This run uses the ASAP7 PDK with modified .lib files. The gates' delay, capacitance and power values were changed, so the results differ from those of the original ASAP7. The other PDK files (.lef, .gds, wire RC) are unchanged.

**src/rtl/imem_fetch_ctrl.sv**
```systemverilog
// Instruction memory loader and fetch stage: LOAD fills memory word by word, RUN streams
// instructions to decode. Optional pc-overflow trap enabled by IMEM_FETCH_CTRL_TRAP_EN.
module imem_fetch_ctrl #(
  parameter int ADDR_W   = 5,
  parameter int RESET_PC = 0
) (
  input  logic              clk,
  input  logic              reset,
  input  logic              ld_valid,
  output logic              ld_ready,
  input  logic [31:0]       ld_data,
  input  logic              ld_last,
  output logic [ADDR_W-1:0] mem_addr,
  output logic              mem_we,
  output logic [31:0]       mem_wdata,
  input  logic [31:0]       mem_rdata,
  output logic              if_valid,
  input  logic              if_ready,
  output logic [31:0]       if_instr,
  output logic [ADDR_W-1:0] if_pc,
  input  logic              br_taken,
  input  logic [ADDR_W-1:0] br_target,
  output logic              ld_overflow,
  output logic              halted
);

  localparam logic [ADDR_W-1:0] LAST_ADDR = '1;
  localparam logic [ADDR_W-1:0] PC_INIT   = ADDR_W'(RESET_PC);
  localparam logic [ADDR_W-1:0] ONE       = ADDR_W'(1);

  typedef enum logic [1:0] {
    S_LOAD,
    S_RUN,
    S_HALT
  } state_e;

  state_e            state_q, state_d;
  logic [ADDR_W-1:0] pc_q, pc_d;
  logic [ADDR_W-1:0] ld_cnt_q, ld_cnt_d;
  logic              if_valid_q, if_valid_d;
  logic [31:0]       if_instr_q, if_instr_d;
  logic [ADDR_W-1:0] if_pc_q, if_pc_d;
  logic              ld_overflow_q, ld_overflow_d;
  logic              in_load;
  logic              ld_fire;
  logic              fetch_adv;

  // Gating with reset keeps the loader from seeing a write window while reset is held.
  assign in_load   = (state_q == S_LOAD) && !reset;
  assign ld_fire   = ld_valid && in_load;
  assign fetch_adv = !if_valid_q || if_ready;

  assign ld_ready    = in_load;
  assign mem_we      = ld_fire;
  assign mem_wdata   = ld_data;
  assign mem_addr    = (state_q == S_LOAD) ? ld_cnt_q : pc_q;
  assign if_valid    = if_valid_q;
  assign if_instr    = if_instr_q;
  assign if_pc       = if_pc_q;
  assign ld_overflow = ld_overflow_q;

`ifdef IMEM_FETCH_CTRL_TRAP_EN
  logic halted_q, halted_d;
  assign halted = halted_q;
`else
  assign halted = 1'b0;
`endif

  always_comb begin
    state_d       = state_q;
    pc_d          = pc_q;
    ld_cnt_d      = ld_cnt_q;
    if_valid_d    = if_valid_q;
    if_instr_d    = if_instr_q;
    if_pc_d       = if_pc_q;
    ld_overflow_d = ld_overflow_q;
`ifdef IMEM_FETCH_CTRL_TRAP_EN
    halted_d      = halted_q;
`endif
    case (state_q)
      S_LOAD: begin
        if (ld_fire) begin
          ld_cnt_d = ld_cnt_q + ONE;
          if (ld_last) begin
            state_d = S_RUN;
            pc_d    = PC_INIT;
          end else if (ld_cnt_q == LAST_ADDR) begin
            ld_overflow_d = 1'b1;
          end
        end
      end
      S_RUN: begin
        if (br_taken) begin
          // The redirect wins: drop the presented word and refetch from the target next edge.
          pc_d       = br_target;
          if_valid_d = 1'b0;
        end else if (fetch_adv) begin
          if_instr_d = mem_rdata;
          if_pc_d    = pc_q;
          if_valid_d = 1'b1;
`ifdef IMEM_FETCH_CTRL_TRAP_EN
          if (pc_q == LAST_ADDR) begin
            state_d  = S_HALT;
            halted_d = 1'b1;
          end else begin
            pc_d = pc_q + ONE;
          end
`else
          pc_d = pc_q + ONE;
`endif
        end
      end
      S_HALT: begin
        if_valid_d = 1'b0;
      end
      default: begin
        state_d = S_LOAD;
      end
    endcase
  end

  always_ff @(posedge clk or posedge reset) begin
    if (reset) begin
      state_q       <= S_LOAD;
      pc_q          <= '0;
      ld_cnt_q      <= '0;
      if_valid_q    <= 1'b0;
      if_instr_q    <= '0;
      if_pc_q       <= '0;
      ld_overflow_q <= 1'b0;
`ifdef IMEM_FETCH_CTRL_TRAP_EN
      halted_q      <= 1'b0;
`endif
    end else begin
      state_q       <= state_d;
      pc_q          <= pc_d;
      ld_cnt_q      <= ld_cnt_d;
      if_valid_q    <= if_valid_d;
      if_instr_q    <= if_instr_d;
      if_pc_q       <= if_pc_d;
      ld_overflow_q <= ld_overflow_d;
`ifdef IMEM_FETCH_CTRL_TRAP_EN
      halted_q      <= halted_d;
`endif
    end
  end

endmodule

```
**config.mk**
```make
export PLATFORM = asap7
export DESIGN_NAME = imem_fetch_ctrl
export DESIGN_NICKNAME = d
export VERILOG_FILES = /design/src/rtl/imem_fetch_ctrl.sv
export SDC_FILE = /design/constraint.sdc
export NUM_CORES = 1
export LEC_CHECK = 0
export ABC_AREA = 1
export BUFFER_PORTS_ARGS = -buffer_cell BUFx4_ASAP7_75t_R
export CORE_ASPECT_RATIO = 1.4
export CORE_MARGIN = 2.5
export CORE_UTILIZATION = 25
export CORNER = WC
export DETAILED_ROUTE_END_ITERATION = 10
export MAX_ROUTING_LAYER = M5
export PLACE_DENSITY_LB_ADDON = 0.08
export SLEW_MARGIN = 20
export SYNTH_ARGS = -nofsm -noshare
export SYNTH_HDL_FRONTEND = slang
export SYNTH_SLANG_ARGS = --single-unit
export TNS_END_PERCENT = 10
export WC_NLDM_LIB_FILES = /design/modified/asap7sc7p5t_AO_RVT_SS_nldm_211120.lib /design/modified/asap7sc7p5t_INVBUF_RVT_SS_nldm_220122.lib /design/modified/asap7sc7p5t_OA_RVT_SS_nldm_211120.lib /design/modified/asap7sc7p5t_SIMPLE_RVT_SS_nldm_211120.lib /design/modified/asap7sc7p5t_SEQ_RVT_SS_nldm_220123.lib
```
**constraint.sdc**
```tcl
# times in ps, capacitances in fF
create_clock -name clk -period 890 [get_ports clk]
set_input_delay 0 -clock clk [delete_from_list [all_inputs] [get_ports clk]]
set_output_delay 0 -clock clk [all_outputs]
set_load 0.5 [all_outputs]
```
**asap7_excerpts/config.mk**
```make
# Some lines of asap7/config.mk
# A value set with ?= is a default, which the design's own settings replace.
export DONT_USE_CELLS          = *x1p*_ASAP7* *xp*_ASAP7*
export DONT_USE_CELLS          += SDF* ICG*
export IO_PLACER_H             ?= M4
export IO_PLACER_V             ?= M5
export PLACE_DENSITY ?= 0.60
export MIN_ROUTING_LAYER       ?= M2
export MIN_CLK_ROUTING_LAYER   ?= M4
export MAX_ROUTING_LAYER       ?= M7
```
**asap7_excerpts/tech.lef**
```lef
# Some lines of asap7/lef/asap7_tech_1x_201209.lef
LAYER M1
  TYPE ROUTING ;
  DIRECTION VERTICAL ;
  PITCH 0.036 ;
  WIDTH 0.018 ;
END M1
LAYER M2
  TYPE ROUTING ;
  DIRECTION HORIZONTAL ;
  WIDTH 0.018 ;
  PITCH 0.045 0.036 ;
END M2
LAYER M3
  TYPE ROUTING ;
  DIRECTION VERTICAL ;
  PITCH 0.036 ;
  WIDTH 0.018 ;
END M3
LAYER M4
  TYPE ROUTING ;
  DIRECTION HORIZONTAL ;
  PITCH 0.048 ;
  WIDTH 0.024 ;
END M4
LAYER M5
  TYPE ROUTING ;
  DIRECTION VERTICAL ;
  PITCH 0.048 ;
  WIDTH 0.024 ;
END M5
LAYER M6
  TYPE ROUTING ;
  DIRECTION HORIZONTAL ;
  PITCH 0.064 ;
  WIDTH 0.032 ;
END M6
LAYER M7
  TYPE ROUTING ;
  DIRECTION VERTICAL ;
  PITCH 0.064 ;
  WIDTH 0.032 ;
  TYPE ROUTING ;
  DIRECTION VERTICAL ;
END M7
# Some lines of asap7/lef/asap7sc7p5t_28_R_1x_220121a.lef
SITE asap7sc7p5t
  CLASS CORE ;
  SIZE 0.054 BY 0.270 ;
END asap7sc7p5t
```
**asap7_excerpts/setRC.tcl**
```tcl
# Some lines of asap7/setRC.tcl
# Resistance in kohm and capacitance in fF, per um of wire. Final timing uses extracted values instead.
set_layer_rc -layer M2 -resistance 4.62311E-02 -capacitance 1.84542E-01
set_layer_rc -layer M3 -resistance 3.63251E-02 -capacitance 1.53955E-01
set_layer_rc -layer M4 -resistance 2.03083E-02 -capacitance 1.89434E-01
set_layer_rc -layer M5 -resistance 1.93005E-02 -capacitance 1.71593E-01
set_layer_rc -layer M6 -resistance 1.18619E-02 -capacitance 1.76146E-01
set_layer_rc -layer M7 -resistance 1.25311E-02 -capacitance 1.47030E-01
set_wire_rc -signal -resistance 3.23151E-02 -capacitance 1.73323E-01
set_wire_rc -clock -resistance 5.13971E-02 -capacitance 1.44549E-01
```
**asap7_excerpts/modified/cells.lib**
```liberty
/* modified .lib (not the original values) */
/* Excerpt of the modified library that the flow read. It holds, for a selection of cell families,
   the type with the most total area after synthesis of the first run. Some cells of the worst setup
   path after synthesis of the first run are included. Some of that path's arcs have their delay
   table, with only the index points near the path's slews and loads. Further tables are examples,
   with their first few index points only. All files have the units and conditions of the first.
   Other cells, attributes and tables are omitted. */
/* /design/modified/asap7sc7p5t_AO_RVT_SS_nldm_211120.lib (modified) */
library (asap7sc7p5t_AO_RVT_SS_nldm_211120) {
  delay_model : table_lookup;
  capacitive_load_unit (1,ff);
  leakage_power_unit : "1pW";
  time_unit : "1ps";
  voltage_unit : "1V";
  nom_voltage : 0.63;
  lu_table_template (delay_template_7x7_x1) {
    variable_1 : input_net_transition;
    variable_2 : total_output_net_capacitance;
  }
  power_lut_template (power_template_7x7_x1) {
    variable_1 : input_transition_time;
    variable_2 : total_output_net_capacitance;
  }
  cell (AO21x1_ASAP7_75t_R) {
    area : 0.08748;
    leakage_power () {
      value : 1005.21;
    }
    pin (Y) {
      direction : output;
      function : "(A1 * A2) + (B)";
      internal_power () {
        related_pin : "B";
        when : "(!A1 * !A2)";
        rise_power (power_template_7x7_x1) {
          index_1 ("5, 10, 20");
          index_2 ("0.72, 1.44, 2.88");
          values ( \
            "0.0660539, 0.0682208, 0.0698768", \
            "0.0641406, 0.0663913, 0.0682038", \
            "0.0606226, 0.0626141, 0.064869" \
          );
        }
      }
    }
    pin (A1) {
      direction : input;
      capacitance : 0.45791;
    }
    pin (A2) {
      direction : input;
      capacitance : 0.470144;
    }
    pin (B) {
      direction : input;
      capacitance : 0.470935;
    }
  }
  cell (AOI21x1_ASAP7_75t_R) {
    area : 0.11664;
    pin (Y) {
      direction : output;
      function : "(!A1 * !B) + (!A2 * !B)";
      timing () {
        related_pin : "A2";
        timing_sense : negative_unate;
        timing_type : combinational;
        cell_rise (delay_template_7x7_x1) {
          index_1 ("5, 10, 20, 40");
          index_2 ("0.36, 0.72");
          values ( \
            "10.0087, 11.8704", \
            "11.126, 13.0034", \
            "13.1392, 15.0577", \
            "15.969, 18.2737" \
          );
        }
      }
    }
    pin (A1) {
      direction : input;
      capacitance : 0.916211;
    }
    pin (A2) {
      direction : input;
      capacitance : 0.787963;
    }
    pin (B) {
      direction : input;
      capacitance : 0.949051;
    }
  }
}
/* /design/modified/asap7sc7p5t_INVBUF_RVT_SS_nldm_220122.lib (modified) */
library (asap7sc7p5t_INVBUF_RVT_SS_nldm_211120) {
  lu_table_template (delay_template_7x7_x1) {
    variable_1 : input_net_transition;
    variable_2 : total_output_net_capacitance;
  }
  cell (BUFx2_ASAP7_75t_R) {
    area : 0.0729;
    leakage_power () {
      value : 1263.55;
    }
    pin (Y) {
      direction : output;
      function : "A";
    }
    pin (A) {
      direction : input;
      capacitance : 0.592605;
    }
  }
  cell (BUFx6f_ASAP7_75t_R) {
    area : 0.1458;
    pin (Y) {
      direction : output;
      function : "A";
      timing () {
        related_pin : "A";
        timing_sense : positive_unate;
        timing_type : combinational;
        cell_fall (delay_template_7x7_x1) {
          index_1 ("20, 40");
          index_2 ("5.76, 11.52");
          values ( \
            "34.1241, 40.1084", \
            "41.442, 47.3949" \
          );
        }
      }
    }
    pin (A) {
      direction : input;
      capacitance : 1.30951;
    }
  }
  cell (INVx1_ASAP7_75t_R) {
    area : 0.04374;
    leakage_power () {
      value : 487.939;
    }
    pin (Y) {
      direction : output;
      function : "!A";
      timing () {
        related_pin : "A";
        timing_sense : negative_unate;
        timing_type : combinational;
        cell_fall (delay_template_7x7_x1) {
          index_1 ("20, 40, 80");
          index_2 ("0.72, 1.44, 2.88");
          values ( \
            "16.5184, 21.4064, 30.0808", \
            "22.274, 29.1815, 39.586", \
            "30.0385, 39.9961, 54.5945" \
          );
        }
      }
    }
    pin (A) {
      direction : input;
      capacitance : 0.694519;
    }
  }
}
/* /design/modified/asap7sc7p5t_OA_RVT_SS_nldm_211120.lib (modified) */
library (asap7sc7p5t_OA_RVT_SS_nldm_211120) {
  lu_table_template (delay_template_7x7_x1) {
    variable_1 : input_net_transition;
    variable_2 : total_output_net_capacitance;
  }
  cell (OAI21x1_ASAP7_75t_R) {
    area : 0.11664;
    leakage_power () {
      value : 1641.92;
    }
    pin (Y) {
      direction : output;
      function : "(!A1 * !A2) + (!B)";
      timing () {
        related_pin : "A1";
        timing_sense : negative_unate;
        timing_type : combinational;
        cell_rise (delay_template_7x7_x1) {
          index_1 ("5, 10");
          index_2 ("0.72, 1.44");
          values ( \
            "20.0991, 26.3184", \
            "21.9755, 28.1653" \
          );
        }
      }
    }
    pin (A1) {
      direction : input;
      capacitance : 1.13106;
    }
    pin (A2) {
      direction : input;
      capacitance : 0.961804;
    }
    pin (B) {
      direction : input;
      capacitance : 1.28432;
    }
  }
}
/* /design/modified/asap7sc7p5t_SIMPLE_RVT_SS_nldm_211120.lib (modified) */
library (asap7sc7p5t_SIMPLE_RVT_SS_nldm_211120) {
  lu_table_template (delay_template_7x7_x1) {
    variable_1 : input_net_transition;
    variable_2 : total_output_net_capacitance;
  }
  power_lut_template (power_template_7x7_x1) {
    variable_1 : input_transition_time;
    variable_2 : total_output_net_capacitance;
  }
  cell (AND3x1_ASAP7_75t_R) {
    area : 0.08748;
    leakage_power () {
      value : 1145.93;
    }
    pin (Y) {
      direction : output;
      function : "(A * B * C)";
      timing () {
        related_pin : "A";
        timing_sense : positive_unate;
        timing_type : combinational;
        cell_rise (delay_template_7x7_x1) {
          index_1 ("5, 10");
          index_2 ("0.72, 1.44, 2.88");
          values ( \
            "33.6575, 39.7803, 50.4025", \
            "34.928, 41.0147, 51.6672" \
          );
        }
      }
      internal_power () {
        related_pin : "C";
        rise_power (power_template_7x7_x1) {
          index_1 ("5, 10");
          index_2 ("0.72, 1.44, 2.88");
          values ( \
            "0.0823864, 0.0854479, 0.0885959", \
            "0.0804203, 0.0834138, 0.0865585" \
          );
        }
      }
    }
    pin (A) {
      direction : input;
      capacitance : 0.724242;
    }
    pin (B) {
      direction : input;
      capacitance : 0.674696;
    }
    pin (C) {
      direction : input;
      capacitance : 0.673653;
    }
  }
  cell (NAND2x1_ASAP7_75t_R) {
    area : 0.08748;
    leakage_power () {
      value : 1040.3;
    }
    pin (Y) {
      direction : output;
      function : "(!A) + (!B)";
      timing () {
        related_pin : "A";
        timing_sense : negative_unate;
        timing_type : combinational;
        cell_rise (delay_template_7x7_x1) {
          index_1 ("5, 10, 20");
          index_2 ("0.72, 1.44");
          values ( \
            "13.7375, 18.0935", \
            "15.2465, 19.6399", \
            "18.4932, 22.8599" \
          );
        }
      }
    }
    pin (A) {
      direction : input;
      capacitance : 0.998891;
    }
    pin (B) {
      direction : input;
      capacitance : 0.9984;
    }
  }
  cell (NOR2x1_ASAP7_75t_R) {
    area : 0.08748;
    leakage_power () {
      value : 1095.55;
    }
    pin (Y) {
      direction : output;
      function : "(!A * !B)";
      timing () {
        related_pin : "A";
        timing_sense : negative_unate;
        timing_type : combinational;
        cell_rise (delay_template_7x7_x1) {
          index_1 ("5, 10, 20");
          index_2 ("0.72, 1.44, 2.88");
          values ( \
            "12.9686, 17.2932, 25.848", \
            "14.4864, 18.8431, 27.433", \
            "17.114, 21.5033, 30.1455" \
          );
        }
      }
    }
    pin (A) {
      direction : input;
      capacitance : 1.12825;
    }
    pin (B) {
      direction : input;
      capacitance : 1.14678;
    }
  }
  cell (OR2x2_ASAP7_75t_R) {
    area : 0.08748;
    leakage_power () {
      value : 1706.12;
    }
    pin (Y) {
      direction : output;
      function : "(A) + (B)";
      timing () {
        related_pin : "A";
        timing_sense : positive_unate;
        timing_type : combinational;
        cell_rise (delay_template_7x7_x1) {
          index_1 ("5, 10, 20");
          index_2 ("1.44, 2.88");
          values ( \
            "23.8542, 28.7064", \
            "25.5762, 30.4238", \
            "28.839, 33.674" \
          );
        }
      }
    }
    pin (A) {
      direction : input;
      capacitance : 0.629135;
    }
    pin (B) {
      direction : input;
      capacitance : 0.647472;
    }
  }
  cell (TIEHIx1_ASAP7_75t_R) {
    area : 0.04374;
    leakage_power () {
      value : 0.880246;
    }
    pin (H) {
      direction : output;
      function : "1";
    }
  }
  cell (XOR2x2_ASAP7_75t_R) {
    area : 0.16038;
    leakage_power () {
      value : 3719.43;
    }
    pin (Y) {
      direction : output;
      function : "(A * !B) + (!A * B)";
      timing () {
        related_pin : "A";
        timing_sense : positive_unate;
        timing_type : combinational;
        when : "!B";
        cell_rise (delay_template_7x7_x1) {
          index_1 ("5, 10, 20");
          index_2 ("1.44, 2.88, 5.76");
          values ( \
            "25.5933, 30.3238, 38.4745", \
            "26.7218, 31.4422, 39.5871", \
            "28.6659, 33.3861, 41.5179" \
          );
        }
      }
    }
    pin (A) {
      direction : input;
      capacitance : 1.06754;
    }
    pin (B) {
      direction : input;
      capacitance : 1.13546;
    }
  }
}
/* /design/modified/asap7sc7p5t_SEQ_RVT_SS_nldm_220123.lib (modified) */
library (asap7sc7p5t_SEQ_RVT_SS_nldm_220123) {
  lu_table_template (delay_template_7x7) {
    variable_1 : input_net_transition;
    variable_2 : total_output_net_capacitance;
  }
  power_lut_template (passive_power_template_7x1) {
    variable_1 : input_transition_time;
  }
  cell (DFFASRHQNx1_ASAP7_75t_R) {
    area : 0.37908;
    leakage_power () {
      value : 3684.04;
    }
    pin (QN) {
      direction : output;
      function : "IQN";
      timing () {
        related_pin : "CLK";
        timing_sense : non_unate;
        timing_type : rising_edge;
        cell_fall (delay_template_7x7) {
          index_1 ("5, 10");
          index_2 ("0.72, 1.44, 2.88");
          values ( \
            "70.7039, 78.9346, 91.4267", \
            "72.3161, 80.5654, 93.06" \
          );
        }
      }
    }
    pin (CLK) {
      direction : input;
      capacitance : 0.4904;
      internal_power () {
        when : "(!D * !RESETN * !SETN * !QN)";
        rise_power (passive_power_template_7x1) {
          index_1 ("5, 10, 20");
          values ( \
            "0.227127, 0.225445, 0.22278" \
          );
        }
      }
    }
    pin (D) {
      direction : input;
      capacitance : 0.596426;
    }
    pin (RESETN) {
      direction : input;
      capacitance : 0.795548;
    }
    pin (SETN) {
      direction : input;
      capacitance : 1.15984;
    }
    ff (IQN,IQNN) {
      clear : "!SETN";
      clocked_on : "CLK";
      next_state : "!D";
      preset : "!RESETN";
    }
  }
}
```
Results with the modified .lib:
Cells and area after synthesis of the first run, for the excerpt's cell types

Instances and area:

| library cell     | number | area of all instances (µm²) |
|---|---|---|
| DFFASRHQNx1      | 50     | 18.954 |
| AO21x1           | 52     | 4.549 |
| AND3x1           | 33     | 2.887 |
| BUFx2            | 35     | 2.552 |
| INVx1            | 50     | 2.187 |
| NOR2x1           | 20     | 1.750 |
| AOI21x1          | 9      | 1.050 |
| XOR2x2           | 6      | 0.962 |
| NAND2x1          | 8      | 0.700 |
| BUFx6f           | 1      | 0.146 |
| OAI21x1          | 1      | 0.117 |
| OR2x2            | 1      | 0.087 |
| TIEHIx1          | 1      | 0.044 |
| other types (10) | 24     | 2.522 |
| all cells        | 291    | 38.506 |

Cell delays on the worst setup path before layout of the first run

OpenSTA, ideal clock, no wires.

Kind: reg2reg
Clock arrival at the launching flip-flop: 0.0 ps

Arcs:

| library cell | arc     | edges      | input slew (ps) | fanout | load capacitance (fF) | arc delay (ps) |
|---|---|---|---|---|---|---|
| DFFASRHQNx1  | CLK->QN | rise->fall | 0.0             | 1      | 1.31                  | 75.8 |
| BUFx6f       | A->Y    | fall->fall | 37.9            | 9      | 8.23                  | 43.2 |
| AOI21x1      | B->Y    | fall->rise | 22.8            | 5      | 4.81                  | 37.4 |
| BUFx3        | A->Y    | rise->rise | 62.7            | 10     | 7.39                  | 56.8 |
| INVx1        | A->Y    | rise->fall | 44.5            | 1      | 0.47                  | 20.6 |
| AO21x1       | A2->Y   | fall->fall | 20.6            | 1      | 0.79                  | 26.6 |
| AOI21x1      | A2->Y   | fall->rise | 12.7            | 1      | 0.60                  | 12.9 |

Arrival time: 273.4 ps
Required time: 857.8 ps
Slack: 584.4 ps

Results with the modified .lib:
==> flow_summary.json, run 1 <==
{
  "critPathRequiredTime_ps": 890,
  "antennaDiodeCount": 0,
  "worstReg2RegEnd": "pc_q[1]",
  "postSynthAreaPerCell_um2": 0.132,
  "wl_m3_um": 495,
  "clk_latency_ps": 93,
  "endpoint_kind": "output pin",
  "finalCritPeriodShare": 0.537,
  "grt_max_degree": 44,
  "leakagePower_nw": 415,
  "hold_path_class": "primary input to output pin",
  "path_max_fanout": 12,
  "drive_gt1_frac": 0.416,
  "yosysWarnings": 1,
  "fp.dieW_um": 15.5,
  "htreeDepth": 2,
  "post_drt_via_cell_ratio": 5.23,
  "synth_seq_area_share": 0.492,
  "routed_wl_um": 1040,
  "setup_viol": 0,
  "dieArea_um2": 305,
  "clock_path_buffers": 2,
  "synthDistinctLibCells": 23,
  "die_height_um": 19.7,
  "final_hold_viol_count": 0,
  "clock-sinks": 50,
  "cap_viol_max_count": 0,
  "regToRegSetupSlack_ps": 414,
  "r2r-start": "state_q[0]",
  "ir_drop_mv": 1.32,
  "num_vias": 3054,
  "rsz0062_at_grt": "no",
  "cp.arrival_ps": 478,
  "fmaxAchievable_mhz": 2090,
  "drc": 0,
  "area_delta_synth_final_pct": 47.5,
  "rows": 53,
  "design_area_um2": 56.8,
  "cp-endpoint": "mem_we",
  "power_density_mw_per_mm2": 3900,
  "grt_pass1_wl_um": 1580,
  "cts-buffers-inserted": 5,
  "placed_area_um2": 49.3,
  "startpoint": "state_q[0]",
  "final_nets": 552,
  "ant_nets": 0,
  "final.setup_skew_ps": 7.20,
  "ctsHoldBuffers": 82,
  "routedWlPerCell_um": 1.78,
  "slew_headroom": 0.275,
  "overflow": 0,
  "ys_ff_latch": 50,
  "run_status": "completed",
  "critPathKind": "register to output pin",
  "path_clk_slew_ps": 49,
  "dr.pass1.iters": 3,
  "synthCells": 291,
  "post_cts_resized": 0,
  "dpl.hpwl_um": 772,
  "cp-start-kind": "register",
  "drtIter0Drc": 20,
  "fin_setup_tns_ps": 0,
  "fill_cells": 822,
  "min_period_ps": 478,
  "root_buffer": "BUFx4",
  "core_area_um2": 149,
  "slew_violations": 0,
  "worst_slew_pin_slew_ps": 232,
  "place.gp.congestion": 0.537,
  "numPortBuffers": 88,
  "syn_area_um2": 38.5,
  "cts_tree": "built",
  "m4_length_um": 103,
  "wl_m2_um": 375,
  "grt_pass1_vias": 2954,
  "io_pins": 154,
  "track_usage": 0.0527,
  "post-cts-setup-buffers": 0,
  "min_from": "ld_data[0]",
  "r2r_cells": 7,
  "initial_core_util": 0.258
}
[report_power, final]
group,switching [mW],internal (mW)
registers,0.0133,0.0774
clock network,0.0188,0.0129
logic,0.0448,0.0536
[worst min path at each step]
| stage | end | slack, ps | depth (start not counted) |
|---|---|---|---|
| after floorplan | state_q[0] | 7 | 1 |
| after global placement | mem_wdata[0] | 0.01 | 0 |
| after detailed placement | mem_wdata[0] | 0.01 | 0 |
| after CTS | mem_wdata[0] | 0.01 | 0 |
| after global routing | mem_wdata[4] | 0.006 | 0 |
| final | mem_wdata[0] | 0.01 | 0 |
[cell families (layout without fill, tap and decap cells)]
kind of cell              after synthesis  in the layout  synth area share
DFF                                    50             50             0.492
xor gates and xnor gates                6              6            0.0250
other                                   2             51           0.00227
AOI/OAI and AO/OA                      65             65             0.159
buffers and inverters                  99            237             0.156
and+or+nand+nor                        69             69             0.166
[sequential cells by signal, indices dropped and copies added, names as in the netlist]
signal and count:
if_instr 32, if_pc 5, ld_cnt_q 5, pc_q 5
if_valid 1, ld_overflow 1, state_q 1
[routing by layer]
layer  up-vias  track usage  part of all wire
M4          93       0.0225             0.099
M5           0       0.0181             0.065
M7           -            -                 0
M3         167       0.0816              0.48
M6           0            -                 0
M2        1598       0.0759              0.36
M1        1196            -                 -
[critical path, cell delays in order, from the launching register on]
cell and delay (ps):
DFFASRHQNx1 142, INVx3 64, NOR3x1 96, BUFx4 80
[area by class of cell]
class / count / area (µm²) / area share
multi-input cells: 140 / 13.5 / 0.237
flip-flops and latches: 50 / 19.0 / 0.334
clock inverters: 1 / 0.0729 / 0.00128
tie cells: 51 / 2.23 / 0.0393
inverters: 52 / 2.36 / 0.0416
clock buffers: 7 / 0.846 / 0.0149
well taps: 106 / 3.09 / 0.0544
repair buffers: 177 / 15.8 / 0.278
[cell usage after synthesis, drive strengths merged]
cell,instances,share of area
AND2,2,0.0045
NOR3,1,0.0042
AOI211,1,0.0045
BUF,47,0.095
NAND3,3,0.012
DFFASRHQN,50,0.49
OAI21,1,0.0030
AO22,1,0.0034
NOR2,20,0.045
AND3,33,0.075
XOR2,6,0.025
INV,52,0.061
OR2,1,0.0023
TIELO,1,0.0011
OA21,1,0.0027
AO21,52,0.12
TIEHI,1,0.0011
NAND2,9,0.022
AOI21,9,0.027
[per-stage QoR]
step	hold WS, ps	power, mW	util	worst slack [ps]	cells
6_report	0.0103	0.221	0.381	412	584
5_1_grt	0.00576	0.233	0.381	385	584
4_1_cts	0.0119	0.225	0.376	401	579
3_5_place_dp	0.0119	0.187	0.330	430	489
3_3_place_gp	0.0119	0.187	0.330	435	489
2_1_floorplan	6.53	0.149	-	569	340
[cells in the final DEF, fill, tap and decap left out, types with 2 or more instances in the layout]
master	Yosys	routed
BUFx4	0	93
BUFx2	35	85
AO21x1	52	52
DFFASRHQNx1	50	50
TIEHIx1	1	50
INVx1	50	49
AND3x1	33	33
NOR2x1	20	20
AOI21x1	9	9
NAND2x1	8	8
XOR2x2	6	6
INVx3	2	4
BUFx6f	1	4
NAND3x1	3	3
AND2x2	2	2
Power figures use the tool's default switching activity.
==> run 2, diff against run 1 <==
- ABC_AREA: 1 -> 0
- clock period: 890 -> 460 ps (I/O delays scaled with it)
Results with the modified .lib:
==> flow_summary.json, run 2 <==
{
  "wl_m3_um": 493,
  "critPathRequiredTime_ps": 460,
  "layout_commonest_cell": "BUFx4",
  "fin_hold_ws_ps": 0.0105,
  "drc": 0,
  "cp-start-kind": "register",
  "slowest_delay_ps": 129,
  "yosysWarnings": 1,
  "async_reset_ff_frac": 1.00,
  "dr.pass1.iters": 4,
  "wl_m2_um": 403,
  "ant_nets": 0,
  "path_buf_inv": 3,
  "drtIter0Drc": 81,
  "initial_core_util": 0.257,
  "routedWlPerCell_um": 1.92,
  "final.setup_skew_ps": 4.99,
  "clk_latency_ps": 91,
  "worst_slew_pin_slew_ps": 205,
  "area_delta_synth_final_pct": 45.1,
  "setup_viol": 0,
  "num_vias": 3036,
  "synthTopCellsByCount": "DFFASRHQNx1 (50), INVx1 (49), BUFx2 (46)",
  "final_hold_viol_count": 0,
  "path_clk_slew_ps": 46,
  "synth_seq_area_share": 0.500,
  "overflow": 0,
  "slew_headroom": 0.358,
  "cap_viol_max_count": 0,
  "path_cells": "INVx3, OR3x1, INVx1, BUFx4",
  "drive_gt1_frac": 0.520,
  "endpoint_kind": "output pin",
  "m4_length_um": 111,
  "min_period_ps": 424,
  "path_max_fanout": 7,
  "run_status": "completed",
  "top_layer_used": "M5",
  "core_area_um2": 148,
  "dieArea_um2": 301,
  "largest_reg_flops": 32,
  "syn_area_um2": 37.9,
  "place.gp.congestion": 0.554,
  "fill_cells": 764,
  "cp_slowest_cell": "DFFASRHQNx1",
  "numPortBuffers": 88,
  "synth_most_common_cell": "DFFASRHQNx1",
  "root_buffer": "BUFx4",
  "power_frac_seq": 0.429,
  "rsz0062_at_grt": "no",
  "path_delay_family": "buffers and inverters",
  "final_nets": 530,
  "synth_area_leaders": "DFFASRHQNx1 (50%), OA21x2 (12%), AO21x1 (9.0%)",
  "layout_common_cells": "BUFx4 (93), BUFx2 (78), DFFASRHQNx1 (50), TIEHIx1 (50), INVx1 (48)",
  "clkPwrFrac": 0.123,
  "rows": 53,
  "grt_max_degree": 52,
  "power.internal_mw": 0.298,
  "report.power.total_mw": 0.440,
  "ir_drop_mv": 2.37,
  "cts_tree": "built",
  "pwr-share-comb": 0.448,
  "die_height_um": 19.6,
  "synth_ff_type": "DFFASRHQNx1",
  "fmaxAchievable_mhz": 2360,
  "fin_setup_tns_ps": 0,
  "synthCells": 283,
  "leakagePower_nw": 407,
  "dpl.hpwl_um": 778,
  "synth_top_area_share": 0.500,
  "fp.dieW_um": 15.4,
  "track_usage": 0.0554,
  "synth_top_cell_by_area": "DFFASRHQNx1",
  "switching_share": 0.323,
  "cts-buffers-inserted": 5,
  "grt_pass1_vias": 2839,
  "htreeDepth": 2,
  "hold_path_class": "primary input to output pin",
  "io_pins": 154,
  "cp.arrival_ps": 424,
  "grt_pass1_wl_um": 1650,
  "post_drt_via_cell_ratio": 5.40,
  "critPathKind": "register to output pin",
  "postSynthAreaPerCell_um2": 0.134,
  "clock-sinks": 50,
  "routed_wl_um": 1080,
  "finish.utilization": 0.372,
  "p_switching_mw": 0.142,
  "slew_violations": 0,
  "antennaDiodeCount": 0,
  "clock_path_buffers": 2,
  "finalCritPeriodShare": 0.921,
  "power_density_mw_per_mm2": 8000,
  "synthDistinctLibCells": 25,
  "ys_ff_latch": 50
}
## run 2: cell count changes after synthesis, sizes merged, moves of 3 or more
cell   delta
OA21     +43
AND3     -32
NOR2     -17
AO21     -13
AOI21     -9
OR3       +7
BUF       +5
AO32      +4
NAND3     -3
OR4       +3
XOR2      -3
## run 2: per-layer routing
layer	global-route usage	vias up
M7	-	-
M6	-	0
M5	0.0181	0
M4	0.0241	93
M3	0.0806	163
M2	0.0864	1616
M1	-	1164
## run 2: kinds of logic after synthesis
| group | synth area share |
|---|---|
| buf+inv | 0.162 |
| compound gates | 0.241 |
| flops | 0.500 |
| simple gates | 0.0770 |
| xor+xnor | 0.0169 |
| other cells | 0.00231 |
## run 2: final timing paths
check | cells after the start | start | slack (ps) | to
setup / recovery | 4 | state_q[0] | 36 | mem_we
hold / removal | 0 | ld_data[9] | 0.01 | mem_wdata[9]
setup reg to reg | 4 | state_q[0] | 59 | if_instr[17]
hold reg to reg | 1 | ld_overflow | 83 | ld_overflow
max in group asynchronous | 4 | reset | 379 | if_instr[9]
min in group asynchronous | 4 | reset | 22 | ld_cnt_q[0]
## run 2: area by class of cell
class / count / area (µm²) / share of cell area
Clock buffer: 7 / 0.656 / 0.0119
Clock inverter: 1 / 0.0729 / 0.00133
Inverter: 50 / 2.25 / 0.0409
Multi-Input combinational cell: 129 / 12.7 / 0.231
Sequential cell: 50 / 19.0 / 0.345
Tap cell: 106 / 3.09 / 0.0562
Tie cell: 51 / 2.23 / 0.0406
Timing Repair Buffer: 168 / 15.0 / 0.273
## run 2: what timing repair did
item,CTS,global route
setup buffers,0,0
hold buffers,74,0
setup endpoints to repair,0,0
gates resized for setup,0,0
endpoints found under the hold margin,40,0
## run 2: power by group through the flow
stage | combinational [mW] | sequential [mW] | clock, mW
6_report | 0.197 | 0.189 | 0.0540
5_1_grt | 0.212 | 0.191 | 0.0580
2_1_floorplan | 0.125 | 0.186 | 0
4_1_cts | 0.202 | 0.189 | 0.0563
3_3_place_gp | 0.192 | 0.193 | 0
3_5_place_dp | 0.192 | 0.193 | 0
## run 2: metrics by stage
step,cell area [µm²],instances,setup WS (ps)
2_1_floorplan,40.0,332,52.2
3_5_place_dp,48.8,480,61.2
4_1_cts,55.0,562,29.3
3_3_place_gp,48.8,480,64.6
6_report,55.0,562,36.2
5_1_grt,55.0,562,12.3
==> run 3, diff against run 2 <==
- CAP_MARGIN: unset -> 20
- PLACE_DENSITY_LB_ADDON: 0.08 -> 0.3
- REMOVE_ABC_BUFFERS: unset -> 1
Results with the modified .lib:
==> flow_summary.json, run 3 (same netlist as run 2, synthesis figures left out) <==
{
  "fmaxAchievable_mhz": 2460,
  "htreeDepth": 2,
  "ant_nets": 0,
  "m4_length_um": 216,
  "root_buffer": "BUFx4",
  "slew_headroom": 0.448,
  "final_hold_viol_count": 0,
  "dpl.hpwl_um": 864,
  "die_height_um": 19.6,
  "fin_setup_tns_ps": 0,
  "finalCritPeriodShare": 0.884,
  "track_usage": 0.0595,
  "drtIter0Drc": 85,
  "pre_cts_ws_ps": 87.4,
  "post_drt_via_cell_ratio": 5.34,
  "clk_latency_ps": 91,
  "grt_pass1_vias": 3064,
  "dieArea_um2": 301,
  "critPathRequiredTime_ps": 460,
  "clock-sinks": 50,
  "leakagePower_nw": 404,
  "rows": 53,
  "area_delta_synth_final_pct": 44.6,
  "worst_slew_pin_slew_ps": 177,
  "num_vias": 2992,
  "path_clk_slew_ps": 45,
  "fp.dieW_um": 15.4,
  "cts_tree": "built",
  "cts-buffers-inserted": 5,
  "layout_commonest_cell": "BUFx4",
  "power_density_mw_per_mm2": 8000,
  "layout_common_cells": "BUFx4 (93), BUFx2 (77), DFFASRHQNx1 (50), TIEHIx1 (50), INVx1 (48)",
  "min_from": "ld_data[0]",
  "antennaDiodeCount": 0,
  "hold_path_depth": 0,
  "worstReg2RegEnd": "if_instr[20]",
  "core_area_um2": 148,
  "r2r-start": "if_valid",
  "initial_core_util": 0.257,
  "slew_violations": 0,
  "routed_wl_um": 1170,
  "wl_m3_um": 466,
  "grt_pass1_wl_um": 1760,
  "wl_m2_um": 372,
  "overflow": 0,
  "grt_max_degree": 38,
  "r2r_cells": 4,
  "setup_ws_ps": 53.3,
  "hold-path-endpoint": "mem_wdata[0]",
  "dr.pass1.iters": 3,
  "cp.arrival_ps": 407,
  "clock_path_buffers": 2,
  "ir_drop_mv": 2.06,
  "drc": 0,
  "setup_viol": 0,
  "rsz0062_at_grt": "no",
  "hold_path_class": "primary input to output pin",
  "final_nets": 530,
  "design_area_um2": 54.8,
  "path_max_fanout": 13,
  "drive_gt1_frac": 0.518,
  "regToRegSetupSlack_ps": 79,
  "critPathKind": "register to output pin",
  "place.gp.congestion": 0.544,
  "placed_area_um2": 48.6,
  "io_pins": 154,
  "numPortBuffers": 88,
  "final.setup_skew_ps": 5.44,
  "run_status": "completed",
  "min_period_ps": 407,
  "largest_reg_flops": 32,
  "cap_viol_max_count": 0,
  "endpoint_kind": "output pin",
  "cp-start-kind": "register",
  "routedWlPerCell_um": 2.08
}
[run 3: cell types whose count changed in the layout (fill, tap and decap cells not counted), sizes merged]
cell and change:
BUF -1, INV -1
[run 3: how the worst max path moves through the flow]
stage	cells after the start	end	start	slack, ps
2_1_floorplan	3	if_instr[10]	state_q[0]	-183
3_3_place_gp	4	if_instr[30]	if_valid	93
3_5_place_dp	4	if_instr[10]	if_valid	87
4_1_cts	4	mem_addr[3]	state_q[0]	48
5_1_grt	4	mem_addr[2]	state_q[0]	35
6_report	4	mem_addr[3]	state_q[0]	53
[run 3: critical path, stage by stage, from the launching register on]
cell         delay [ps]
DFFASRHQNx1         117
BUFx2                80
NAND2x1              31
OA21x2               48
BUFx4                39
[run 3: report_power, final]
group / switching (mW) / internal (mW)
sequential: 0.0257 / 0.162
clock: 0.0335 / 0.0200
combinational: 0.0802 / 0.116
[run 3: routing by layer]
metal,part of all wire,track usage
M2,0.32,0.0794
M3,0.40,0.0791
M4,0.19,0.0469
M5,0.094,0.0234
M6,0,-
M7,0,-
[run 3: final cells by class]
cell class                 count  area (µm²)
clock buffer                   6       0.685
fill                         773        92.8
inverter                      50        2.25
multi-input combinational    129        12.7
sequential                    50        19.0
tap                          106        3.09
tie                           51        2.23
timing repair buffer         168        14.9
[run 3: stage by stage]
stage | hold WS, ps | cells | power [mW] | util
final | 0.0445 | 560 | 0.438 | 0.371
after global placement | 0.0532 | 479 | 0.381 | 0.329
after detailed placement | 0.0532 | 479 | 0.383 | 0.329
after floorplan | 0 | 280 | 0.298 | -
after CTS | 0.0532 | 560 | 0.445 | 0.371
after global routing | 0.0545 | 560 | 0.459 | 0.371
[run 3: repair_timing]
action | 4_1_cts | 5_1_grt
resized for setup | 0 | 0
hold buffers | 75 | 0
setup buffers | 0 | 0
endpoints found under the hold margin | 56 | 0
